==> config.mk <==
export PLATFORM = ihp-sg13g2
export DESIGN_NAME = fifo_read_stream_adapter
export DESIGN_NICKNAME = d
export VERILOG_FILES = /design/src/rtl/sp_fifo_pkg.sv /design/src/rtl/fifo_read_stream_adapter_stream_buffer2.sv /design/src/rtl/fifo_read_stream_adapter.sv
export SDC_FILE = /design/constraint.sdc
export NUM_CORES = 1
export LEC_CHECK = 0
export ABC_AREA = 1
export BUFFER_PORTS_ARGS = -buffer_cell sg13g2_buf_2
export CORE_MARGIN = 17
export CORE_UTILIZATION = 55
export DETAILED_ROUTE_END_ITERATION = 16
export PLACE_DENSITY = 0.95
export SYNTH_ARGS = -nofsm -noshare
export SYNTH_HDL_FRONTEND = slang
export SYNTH_SLANG_ARGS = --single-unit
==> constraint.sdc <==
create_clock -name clock -period 3.6 [get_ports clock]
set_clock_uncertainty 0.05 [all_clocks]
set_input_delay 0.36 -clock clock [delete_from_list [all_inputs] [get_ports clock]]
set_output_delay 0.36 -clock clock [all_outputs]
set_load 0.005 [all_outputs]
==> src/rtl/sp_fifo_pkg.sv <==
// sp_fifo_pkg: shared constants and types for blocks on the FIFO read side
package sp_fifo_pkg;

    // Read data appears this many cycles after an accepted rd_en
    localparam int FIFO_READ_LATENCY = 1;

    // Output buffer depth of the stream adapter
    localparam int STREAM_BUF_DEPTH = 2;

    // Occupancy of the 2-entry stream buffer (0..2)
    typedef logic [1:0] occ_t;

endpackage

==> src/rtl/fifo_read_stream_adapter_stream_buffer2.sv <==
// stream_buffer2: 2-entry in-order register buffer with push, pop and occupancy
module stream_buffer2
    import sp_fifo_pkg::*;
#(
    parameter int DATA_WIDTH = 32
) (
    input  logic                  clk,
    input  logic                  rst,
    input  logic                  push_i,
    input  logic [DATA_WIDTH-1:0] push_data_i,
    input  logic                  pop_i,
    output logic [DATA_WIDTH-1:0] head_o,
    output occ_t                  occ_o
);

    logic [DATA_WIDTH-1:0] head_q, head_d, second_q, second_d;
    occ_t                  occ_q, occ_d, occ_mid;

    // A pop frees the head first, so a same-cycle push lands in whichever slot is then next free
    always_comb begin
        occ_mid  = occ_q - occ_t'(pop_i);
        occ_d    = occ_mid + occ_t'(push_i);
        head_d   = (pop_i && occ_q == 2'd2) ? second_q :
                   (push_i && occ_mid == 2'd0) ? push_data_i : head_q;
        second_d = (push_i && occ_mid == 2'd1) ? push_data_i : second_q;
    end

    // Buffer registers, cleared on reset
    always_ff @(posedge clk) begin
        if (rst) begin
            occ_q    <= '0;
            head_q   <= '0;
            second_q <= '0;
        end else begin
            occ_q    <= occ_d;
            head_q   <= head_d;
            second_q <= second_d;
        end
    end

    assign head_o = head_q;
    assign occ_o  = occ_q;

endmodule

==> src/rtl/fifo_read_stream_adapter.sv <==
// fifo_read_stream_adapter: turns a 1-cycle-latency FIFO read port into a valid/ready stream
module fifo_read_stream_adapter
    import sp_fifo_pkg::*;
#(
    parameter int DATA_WIDTH  = 32,
    parameter int COUNT_WIDTH = 10
) (
    input  logic                   clock,
    input  logic                   reset,
    input  logic [DATA_WIDTH-1:0]  rd_data,
    output logic                   rd_en,
    input  logic                   empty,
    input  logic                   almost_empty,
    input  logic [COUNT_WIDTH-1:0] rd_data_count,
    output logic [DATA_WIDTH-1:0]  m_data,
    output logic                   m_valid,
    input  logic                   m_ready,
    output logic                   m_almost_empty,
    output logic [COUNT_WIDTH+1:0] level
);

    if (FIFO_READ_LATENCY != 1) begin : g_latency_check
        $error("fifo_read_stream_adapter only supports a FIFO read latency of 1");
    end

    logic inflight_q;
    logic pop;
    occ_t occ;

    stream_buffer2 #(.DATA_WIDTH(DATA_WIDTH)) u_buf (
        .clk         (clock),
        .rst         (reset),
        .push_i      (inflight_q && !reset),
        .push_data_i (rd_data),
        .pop_i       (pop),
        .head_o      (m_data),
        .occ_o       (occ)
    );

    assign pop            = m_valid && m_ready;
    assign m_valid        = occ != 2'd0;
    assign m_almost_empty = almost_empty;
    // Issue only while buffered plus in-flight words, after this cycle's pop, leave a free slot
    assign rd_en          = !empty && !reset && ({1'b0, occ} + 3'(inflight_q) - 3'(pop)) < 3'd2;
    assign level          = (COUNT_WIDTH+2)'(rd_data_count) + (COUNT_WIDTH+2)'(occ) + (COUNT_WIDTH+2)'(inflight_q);

    // Remember an issued read so its returning word is captured next cycle
    always_ff @(posedge clock) begin
        if (reset) inflight_q <= 1'b0;
        else       inflight_q <= rd_en;
    end

endmodule

==> results of run 1 <==
[logic make-up (layout without fill, tap and decap cells)]
family / count (synthesis) / in the layout / share of synthesized area, %
compound gates: 168 / 168 / 25.27
xor+xnor: 7 / 7 / 1.685
simple gates: 60 / 60 / 8.032
buf+inv: 103 / 231 / 10.35
flops: 67 / 67 / 54.42
other cells: 2 / 68 / 0.2407
[flip-flops by register name, indices dropped and copies added, names as in the netlist]
name,cells
u_buf.occ_o,2
u_buf.second_q,32
u_buf.head_o,32
inflight_q,1
[synth_stat cells (all sizes together), types with 3 or more instances]
library cell  instances  area [um2]
xnor2                 3       43.55
o21ai                99       898.1
nand2                41       301.2
buf                  29       215.9
xor2                  4       58.06
inv                  74       408.2
nor3                  4       43.55
nor2b                 4       36.29
nor2                  4       32.66
dfrbpq               67        3282
nand3                 3       27.22
a21oi                69       626.0
[critical path, stage by stage, from the launching register on]
cell and delay, ns:
dfrbpq_1 0.24, nor2_2 0.07, o21ai_1 0.15, nand2_1 0.09, nand2_2 0.07, nand4_1 0.21
nor3_2 0.19, nand3_1 0.17, nor2_1 0.09, buf_2 0.10
[final cells by class]
cell class / count / share of cell area [%]
tie cells: 68 / 6.293
flip-flops and latches: 67 / 41.86
clock inverters: 13 / 0.9024
inverters: 74 / 5.206
multi-input cells: 235 / 26.91
clock buffers: 17 / 4.998
repair buffers: 127 / 13.84
[cells in the final DEF, fill, tap and decap left out, types with 4 or more instances in the layout]
master     n
nand2_1   40
tiehi     67
dfrbpq_1  67
inv_1     86
a21oi_1   69
nor2b_1    4
buf_2     90
buf_1     37
o21ai_1   99
xor2_1     4
buf_8     16
[path summary, 6_finish.rpt]
check                  startpoint                 to  slack [ns]  cells past startpoint
setup / recovery   u_buf.occ_o[0]          level[10]        1.49                      9
hold / removal              empty         inflight_q        0.11                      2
setup reg to reg   u_buf.occ_o[1]  u_buf.second_q[0]        1.82                     10
hold reg to reg   u_buf.head_o[4]    u_buf.head_o[4]        0.24                      2
[metal layers]
layer | up-vias | GRT usage, % | wire length, um
Metal5 | - | 0 | 26
Metal4 | 4 | 0.04845 | 411
Metal1 | 1681 | - | -
Metal2 | 1385 | 25.56 | 7064
Metal3 | 95 | 11.03 | 4260
[where the power goes]
group / switching, mW / internal [mW]
sequential: 0.0372 / 1.18
combinational: 0.247 / 0.173
clock: 0.209 / 0.345
total: 0.493 / 1.70
[stage by stage]
stage | hold WS [ns] | utilization, %
finish | 0.1081 | 73.77
global placement | 0.2239 | 69.41
detailed placement | 0.2271 | 69.41
CTS | 0.09649 | 73.77
global route | 0.08889 | 73.77
floorplan | 0.2213 | -
==> summary.md, run 1 <==
| Metric | Value |
|---|---|
| Worst slack, placed | 1.684 ns |
| Setup TNS | 0 ns |
| Hold-fix buffers, CTS | 0 |
| Clk root buf | buf_4 |
| Worst slew pin tran | 0.2703 ns |
| Clock Sinks | 67 |
| Rows | 27 |
| Total power | 2.190 mW |
| Final hold viol count | 0 |
| Syn avg cell area | 14.82 um2 |
| Seq/Total Area, Yosys | 54.42% |
| Gr usage total | 8.680% |
| PD cells | 279.3 nW/um2 |
| CP Capture Type | output port |
| Tap cell count | 0 |
| CTS tree | done |
| Finished Layout Cells | ~600 |
| Violated checks | max-fanout violations |
| Setup Buffers After CTS | 0 |
| Status | complete, but fails checks |
| Setup WS post-layout | 1.491 ns |
| Resized Gates After CTS | 0 |
| IO Pins | 94 |
| Die Ht | approximately 140 um |
| Startpoint types | register |
| Filler instances | approximately 500 |
| Post-place instance area | between 7000 and 8000 um2 |
| RSZ-0062 raised after global routing | false |
| Top_reg_cell synth | dfrbpq_1 |
| Initial core utilization | 56.73% |
| DIE WIDTH | about 140 um |
| Post-route cell area | 7842 um2 |
| Initial DRT Pass Iterations | 4 |
| Diode count | 0 |
| Placed Cells | 571 |
| Port-buffer cells | 90 |
| Warning count from the yosys run | 1 |
| Worst hold path type | input port to register |
| Crit-path max FO | 5 |
| First-pass GRT wire length | 18,950 um |
| Mapped Area | 6031 um2 |
| Antenna violations before repair | 0 |
| Final Routed Wirelength | about 12,000 um |
| Worst path arrival time | 1.70 ns |
| Period utilisation layout | 58.60% |
| Nets | 637 |
| Crit path kind | register to output port |
| Final Max Tran Viols | 0 |
| Routed vias | 3,165 |
| DRC Markers | 0 |
| Final setup viols | 0 |
| #FFs+latches synth | 67 |
| Max Cap Viol | 0 |
| Vias in the first global route | roughly 3,000 |
| Fmax | about 470 MHz |
| Wirelength per Cell | 19.57 um |
| Period minus WS final | 2.109 ns |
| Peak VDD IR | 3664 uV |
| Ratio of cells with drive above 1 in the final layout | 18.47% |
| Final HPWL DP | ~9600 um |
| Largest net degree at the start of global routing | 17 |
| Core area | approximately 11,000 um2 |
| H-tree levels | 4 |
| Grt total ovfl | 0 |
| Leakage Power | 220.2 nW |
| Area grow syn2layout | 30.02% |
| Multi-input logic area | between 2000 and 2500 um2 |
| Clock latency on the worst-skew pair | between 0.3 and 0.4 ns |
| Slew HR | 89.22% |
| GP Congestion | 0.5100 |
| Via-per-instance ratio | 5.266 |
| Routed Antenna Nets | 0 |
| Max-fanout violation count | 1 |
| Sequential cell area | 3282 um2 |
| Worst-path clk slew | approximately 0.030 ns |
| Yosys cell types | 22 |
| Post-synthesis cell count | around 410 |
| Iteration-0 DRC Markers | approximately 240 |
| Worst Path Required | between 3 and 4 ns |
| Die area | just under 20,000 um2 |
| CTS max path bufs | 2 |
| CTS Buf Count | 17 |
Power figures use the tool's default switching activity.
==> run 2: changes to the inputs <==
--- a/config.mk
+++ b/config.mk
@@ -5,12 +5,12 @@
 export SDC_FILE = /design/constraint.sdc
 export NUM_CORES = 1
 export LEC_CHECK = 0
-export ABC_AREA = 1
+export ABC_AREA = 0
 export BUFFER_PORTS_ARGS = -buffer_cell sg13g2_buf_2
 export CORE_MARGIN = 17
-export CORE_UTILIZATION = 55
+export CORE_UTILIZATION = 50
 export DETAILED_ROUTE_END_ITERATION = 16
-export PLACE_DENSITY = 0.95
+export PLACE_DENSITY = 0.89
 export SYNTH_ARGS = -nofsm -noshare
 export SYNTH_HDL_FRONTEND = slang
 export SYNTH_SLANG_ARGS = --single-unit
==> constraint.sdc (replaced) <==
create_clock -name clock -period 1.72 [get_ports clock]
set_clock_uncertainty 0.05 [all_clocks]
set_input_delay 0.172 -clock clock [delete_from_list [all_inputs] [get_ports clock]]
set_output_delay 0.172 -clock clock [all_outputs]
set_load 0.005 [all_outputs]
==> run 2 against run 1 <==
  * The run still ends with max-fanout violations unresolved
  * Cell count is 3.5% higher
  * Sequential share of layout area decreased by 6.3 points
  * Critical path depth is 3 lower
  * Design area is 18% higher
  * Die area increased by 22%
  * Core utilization is 7.2 points lower
  * Combinational power down 9.8%
  * Count of clock-buffer cells in the layout stayed put
  * Sequential cell count unchanged
  * Largest cell class unchanged
==> summary.md, run 2 <==
| Metric | Value |
|---|---|
| Final Max Tran Viols | 0 (unchanged) |
| Period utilisation layout | 92.06% |
| Rows | 31 (was 27) |
| Filler instances | 675 (was 495) |
| Clock Sinks | 67 (unchanged) |
| Wirelength per Cell | 23.59 um (was 19.57 um) |
| Routed vias | 3,351 (was 3,165) |
| Worst hold start | m_ready (was empty) |
| PD cells | 403.9 nW/um2 (was 279.3 nW/um2) |
| Reg2Reg Depth | 6 (was 10) |
| Initial core utilization | 51.21% (was 56.73%) |
| DIE WIDTH | 153.3 um (was 138.7 um) |
| Startpoint types | register (unchanged) |
| Tap cell count | 0 (unchanged) |
| Die area | 23,500 um2 (was 19,240 um2) |
| Period minus WS final | 1.583 ns |
| Via-per-instance ratio | 5.387 (was 5.266) |
| Final HPWL DP | 11,170 um (was 9605 um) |
| CTS max path bufs | 2 (unchanged) |
| Crit path kind | register to output port (unchanged) |
| Mapped Area | 7114 um2 (was 6031 um2) |
| Worst slew pin tran | 0.3045 ns (was 0.2703 ns) |
| Worst hold path type | input port to register (unchanged) |
| Hold depth | 4 (was 2) |
| Violated checks | max-fanout violations (unchanged) |
| Multi-input logic area | 3179 um2 (was 2110 um2) |
| Max-fanout violation count | 1 (unchanged) |
| Reg2reg setup slack | 0.24 ns (was 1.82 ns) |
| #FFs+latches synth | 67 (unchanged) |
| Routed Antenna Nets | 0 (unchanged) |
| Crit-path max FO | 8 (was 5) |
| Diode count | 0 (unchanged) |
| Iteration-0 DRC Markers | 219 (was 235) |
| Initial DRT Pass Iterations | 4 (unchanged) |
| Final hold slack | 0.1725 ns (was 0.1081 ns) |
| Die Ht | 153.3 um (was 138.7 um) |
| Area grow syn2layout | 29.92% (was 30.02%) |
| Port-buffer cells | 90 (unchanged) |
| Synth area leader | dfrbpq_1 (unchanged) |
| Nets | 658 (was 637) |
| Metal4 Usage GRT | 0.09720% (was 0.04845%) |
| Commonest cells post-synth | dfrbpq_1, nor2b_1, mux2_1 (was o21ai_1, inv_1, a21oi_1) |
| Leakage Power | 355.7 nW (was 220.2 nW) |
| DRC Markers | 0 (unchanged) |
| Commonest cells after routing, fill and taps aside | buf_2, nor2b_1, tiehi (was o21ai_1, buf_2, inv_1) |
| Final hold viol count | 0 (unchanged) |
| Core area | 13,890 um2 (was 10,630 um2) |
| Grt peak-use layer | Metal2 (unchanged) |
| Final setup viols | 0 (unchanged) |
| Top_reg_cell synth | dfrbpq_1 (unchanged) |
| Ratio of cells with drive above 1 in the final layout | 18.65% (was 18.47%) |
| Clk root buf | buf_4 (unchanged) |
| Max Cap Viol | 0 (unchanged) |
| Worst Path Required | 1.50 ns (was 3.19 ns) |
| Largest net degree at the start of global routing | 17 (unchanged) |
| Warning count from the yosys run | 1 (unchanged) |
| Grt total ovfl | 0 (unchanged) |
| Fmax | 631.6 MHz |
| Peak VDD IR | 3104 uV (was 3664 uV) |
| Top cell type's share of synthesized area | 46.14% (was 54.42%) |
| H-tree levels | 4 (unchanged) |
| Worst-path clk slew | 0.03 ns (about the same) |
| RSZ-0062 raised after global routing | false (unchanged) |
| Seq/Total Area, Yosys | 46.14% (was 54.42%) |
| Sequential cell area | 3284 um2 (was 3282 um2) |
| Worst path arrival time | 1.36 ns (was 1.70 ns) |
| CTS tree | done (unchanged) |
| Post-synthesis cell count | 390 (was 407) |
| Antenna violations before repair | 0 (unchanged) |
| Grt Metal3 use | 11.60% (was 11.03%) |
| Slew HR | 87.86% (was 89.22%) |
| Status | complete, but fails checks (unchanged) |
| R2R Path End | u_buf.head_o[6] (was u_buf.second_q[0]) |
| Yosys cell types | 29 (was 22) |
| GP Congestion | 0.4887 (was 0.5100) |
| Metal2 usage | 24.69% (was 25.56%) |
| Gr usage total | 8.688% (was 8.680%) |
| Synth top area cells | dfrbpq_1, mux2_1, nor2b_1 (was dfrbpq_1, o21ai_1, a21oi_1) |
| Final Routed Wirelength | 14,670 um (was 11,760 um) |
| Most common cell after layout, fill and taps aside | buf_2 (was o21ai_1) |
| Hold Path End | u_buf.occ_o[1] (was inflight_q) |
| First-pass GRT wire length | 23,210 um (was 18,950 um) |
| IO Pins | 94 (unchanged) |
| Worst r2r src | u_buf.occ_o[0] (was u_buf.occ_o[1]) |
| Syn avg cell area | 18.24 um2 (was 14.82 um2) |
| Vias in the first global route | 3,495 (was 3,068) |
| CTS Buf Count | 17 (unchanged) |
| CP Capture Type | output port (unchanged) |
| Clock latency on the worst-skew pair | 0.33 ns (about the same) |
| Setup TNS | 0 ns (unchanged) |
-- run 2: worst max path at each step --
stage,to,from,cells after the start,slack (ns)
CTS,level[8],u_buf.occ_o[1],6,0.03
detailed placement,u_buf.head_o[7],u_buf.occ_o[0],6,0.29
global placement,u_buf.second_q[8],u_buf.occ_o[1],7,0.34
finish,level[8],inflight_q,6,0.14
floorplan,u_buf.head_o[0],inflight_q,8,0.63
global route,level[8],inflight_q,6,0.04
-- run 2: cell type report --
| cell class | instances | area share (%) |
|---|---|---|
| clock buffer | 17 | 4.240 |
| clock inverter | 13 | 0.7656 |
| inverter | 3 | 0.1767 |
| multi-input combinational | 277 | 34.39 |
| sequential | 67 | 35.53 |
| tie | 68 | 5.340 |
| timing repair buffer | 177 | 19.55 |
-- run 2: what timing repair did --
action                     4_1_cts  5_1_grt
resized for setup                0        5
setup buffers                    1        2
pin swaps                        1        3
hold buffers                    34        1
setup endpoints to repair        1        4
hold endpoints to repair        34        1
-- run 2: worst max-delay path, stage by stage (launching register included) --
cell	delay, ns
dfrbpq_1	0.21
buf_4	0.13
o21ai_1	0.12
a22oi_1	0.17
nand4_1	0.18
xnor2_1	0.14
buf_2	0.09
-- run 2: layer usage --
layer / wire length, um / vias to the layer above
Metal5: 0 / -
Metal4: 403 / 0
Metal3: 5558 / 77
Metal2: 8710 / 1500
Metal1: - / 1774
-- run 2: power breakdown --
group / internal (mW) / switching, mW
clock: 0.723 / 0.453
combinational: 0.212 / 0.166
sequential: 2.16 / 0.0156
-- run 2: logic make-up (layout without fill, tap and decap cells) --
group	Yosys count	in the layout	share of synthesized area, %
buffers and inverters	44	210	8.977
muxes	64	64	16.32
AOI/OAI and AO/OA	75	75	9.740
DFF	67	67	46.14
other	2	68	0.2040
xor gates and xnor gates	13	13	2.652
and+or+nand+nor	125	125	15.97
-- run 2: through the flow --
| stage | setup slack, ns | area (um2) | power (mW) | util [%] | instances |
|---|---|---|---|---|---|
| floorplan | 0.6340 | 7593 | 2.421 | - | 456 |
| global placement | 0.3393 | 8170 | 2.509 | 58.81 | 554 |
| detailed placement | 0.2866 | 8170 | 2.521 | 58.81 | 554 |
| CTS | 0.02859 | 9195 | 3.749 | 66.19 | 619 |
| global route | 0.03692 | 9243 | 3.867 | 66.53 | 622 |
| finish | 0.1367 | 9243 | 3.733 | 66.53 | 622 |
==> run 3: changes to the inputs <==
--- a/config.mk
+++ b/config.mk
@@ -11,6 +11,7 @@
 export CORE_UTILIZATION = 50
 export DETAILED_ROUTE_END_ITERATION = 16
 export PLACE_DENSITY = 0.89
+export RECOVER_POWER = 25
 export SYNTH_ARGS = -nofsm -noshare
 export SYNTH_HDL_FRONTEND = slang
 export SYNTH_SLANG_ARGS = --single-unit
==> run 3 against run 2 <==
  * The flow still finishes with violations (max-fanout violations)
  * Core utilization decreased by 0.35 points
  * Register-to-register slack about the same
  * Die area did not move
  * Design area shrank 0.53%
  * Largest cell class unchanged
  * Setup slack worse by 0.0019 ns
  * Sequential share of layout area increased by 0.19 points
  * Highest routed layer unchanged
  * Count of clock-buffer cells in the layout is the same
  * Wire length fell by 0.52%
  * Clock power is essentially flat
==> summary.md, run 3 (same netlist as run 2, synthesis figures left out) <==
| Metric | Value |
|---|---|
| Status | complete, but fails checks (unchanged) |
| Violated checks | max-fanout violations (unchanged) |
| Finished Layout Cells | 622 (unchanged) |
| DIE WIDTH | 153.3 um (unchanged) |
| Worst path arrival time | 1.36 ns (about the same) |
| Worst hold start | m_ready (unchanged) |
| Final Routed Wirelength | 14,600 um (was 14,670 um) |
| Reg2Reg Depth | 6 (unchanged) |
| Clock Sinks | 67 (unchanged) |
| Initial core utilization | 51.21% (unchanged) |
| Die Ht | 153.3 um (unchanged) |
| Leakage Power | 353.8 nW (was 355.7 nW) |
| PD cells | 405.3 nW/um2 (was 403.9 nW/um2) |
| Worst slew pin tran | 0.3031 ns (was 0.3045 ns) |
| Rows | 31 (unchanged) |
| Power share of the clock group | 31.6% (was 31.5%) |
| Vias in the first global route | 3,495 (unchanged) |
| Metal3 wire length | 5498 um (was 5558 um) |
| Worst hold path type | input port to register (unchanged) |
| Core area | 13,890 um2 (unchanged) |
| Crit-path max FO | 8 (unchanged) |
| Initial DRT Pass Iterations | 4 (unchanged) |
| Slew HR | 87.91% (was 87.86%) |
| CTS max path bufs | 2 (unchanged) |
| Hold depth | 4 (unchanged) |
| Worst-path clk slew | 0.03 ns (about the same) |
| Routed wl Metal4 | 488 um (was 403 um) |
| GP Congestion | 0.4887 (unchanged) |
| Peak VDD IR | 3669 uV (was 3104 uV) |
| Nets | 658 (unchanged) |
| R2R Path End | u_buf.head_o[6] (unchanged) |
| Routed Antenna Nets | 0 (unchanged) |
| Via-per-instance ratio | 5.350 (was 5.387) |
| Comb pwr share | 10.0% (was 10.1%) |
| Total power | 3.726 mW (was 3.733 mW) |
| Diode count | 0 (unchanged) |
| Port-buffer cells | 90 (unchanged) |
| Sw Share | 17.02% (about the same) |
| Max Cap Viol | 0 (unchanged) |
| H-tree levels | 4 (unchanged) |
| Final HPWL DP | 11,170 um (unchanged) |
| Top sig layer | Metal4 (unchanged) |
| CP Capture Type | output port (unchanged) |
| Most common cell after layout, fill and taps aside | buf_1 (was buf_2) |
| RSZ-0062 raised after global routing | false (unchanged) |
| Hold Path End | u_buf.occ_o[1] (unchanged) |
| Worst Path Required | 1.50 ns (about the same) |
| Final Max Tran Viols | 0 (unchanged) |
| CTS tree | done (unchanged) |
| Wirelength per Cell | 23.46 um (was 23.59 um) |
| Routed vias | 3,328 (was 3,351) |
| Placed Cells | 554 (unchanged) |
| Iteration-0 DRC Markers | 253 (was 219) |
| Final setup viols | 0 (unchanged) |
| Fmax | 630.8 MHz (was 631.6 MHz) |
| Largest net degree at the start of global routing | 17 (unchanged) |
| Tap cell count | 0 (unchanged) |
| IO Pins | 94 (unchanged) |
| Commonest cells after routing, fill and taps aside | buf_1, nor2b_1, tiehi (was buf_2, nor2b_1, tiehi) |
| Antenna violations before repair | 0 (unchanged) |
| Final core occ | 66.17% (was 66.53%) |
| Setup WS post-layout | 0.1348 ns (was 0.1367 ns) |
| Max-fanout violation count | 1 (unchanged) |
| DRC Markers | 0 (unchanged) |
| First-pass GRT wire length | 23,210 um (unchanged) |
| Reg2reg setup slack | 0.25 ns (was 0.24 ns) |
| Clock latency on the worst-skew pair | 0.33 ns (about the same) |
| Internal | 3.092 mW (was 3.098 mW) |
| Clk root buf | buf_4 (unchanged) |
| Period minus WS final | 1.585 ns (was 1.583 ns) |
| Filler instances | 686 (was 675) |
| Ratio of cells with drive above 1 in the final layout | 14.31% (was 18.65%) |
| Crit path kind | register to output port (unchanged) |
| CTS Buf Count | 17 (unchanged) |
| Setup TNS | 0 ns (unchanged) |
| Sequential power share | 58.4% (was 58.3%) |
| Die area | 23,500 um2 (unchanged) |
| Area grow syn2layout | 29.23% (was 29.92%) |
| Final hold viol count | 0 (unchanged) |
| Switch Pwr | 0.6342 mW (was 0.6354 mW) |
| Worst r2r src | u_buf.occ_o[0] (unchanged) |
| Gr usage total | 8.688% (unchanged) |
| Period utilisation layout | 92.16% (was 92.06%) |
| Grt total ovfl | 0 (unchanged) |
| Worst slack, placed | 0.2866 ns (unchanged) |
| Metal2 Wirelength | 8607 um (was 8710 um) |
| Startpoint types | register (unchanged) |
run 3: critical path, cell delays in order (launching register included):
cell,delay [ns]
dfrbpq_1,0.21
buf_4,0.13
o21ai_1,0.12
a22oi_1,0.16
nand4_1,0.18
xnor2_1,0.14
buf_2,0.09
run 3: per-layer routing:
metal | GRT usage (%) | vias to the layer above
Metal1 | - | 1775
Metal2 | 24.69 | 1468
Metal3 | 11.60 | 85
Metal4 | 0.09720 | 0
Metal5 | 0 | -
run 3: area by class of cell:
cell class,instances,area (um2),share of cell area (%)
Timing Repair Buffer,177,1758,19.12
Sequential cell,67,3284,35.72
Clock inverter,13,70.76,0.7697
Clock buffer,17,391.9,4.263
Inverter,3,16.33,0.1776
Tie cell,68,493.5,5.368
Multi-Input combinational cell,277,3179,34.58
run 3: through the flow:
step	instance area (um2)	hold slack, ns
finish	9194	0.1650
global route	9194	0.1748
CTS	9195	0.006215
detailed placement	8170	0.2469
global placement	8170	0.2431
floorplan	7593	0.1801
run 3: worst max-delay path by stage:
stage	cells after the start	slack, ns	end	from
after detailed placement	6	0.29	u_buf.head_o[7]	u_buf.occ_o[0]
after global placement	7	0.34	u_buf.second_q[8]	u_buf.occ_o[1]
after CTS	6	0.03	level[8]	u_buf.occ_o[1]
after global routing	6	0.04	level[8]	inflight_q
after floorplan	8	0.63	u_buf.head_o[0]	inflight_q
final	6	0.13	level[8]	inflight_q
run 3: repair_timing:
item	in CTS	in global routing
hold endpoints to repair	34	1
hold buffers	34	1
resized for setup	0	5
pin swaps	1	3
setup buffers	1	2
setup endpoints to repair	1	4
run 3: power groups by stage:
stage          sequential [mW]  combinational, mW  clock, mW
6_report                  2.18              0.372       1.18
5_1_grt                   2.18              0.406       1.27
4_1_cts                   2.18              0.371       1.20
3_5_place_dp              2.20              0.322          0
3_3_place_gp              2.20              0.311          0
2_1_floorplan             2.19              0.226          0
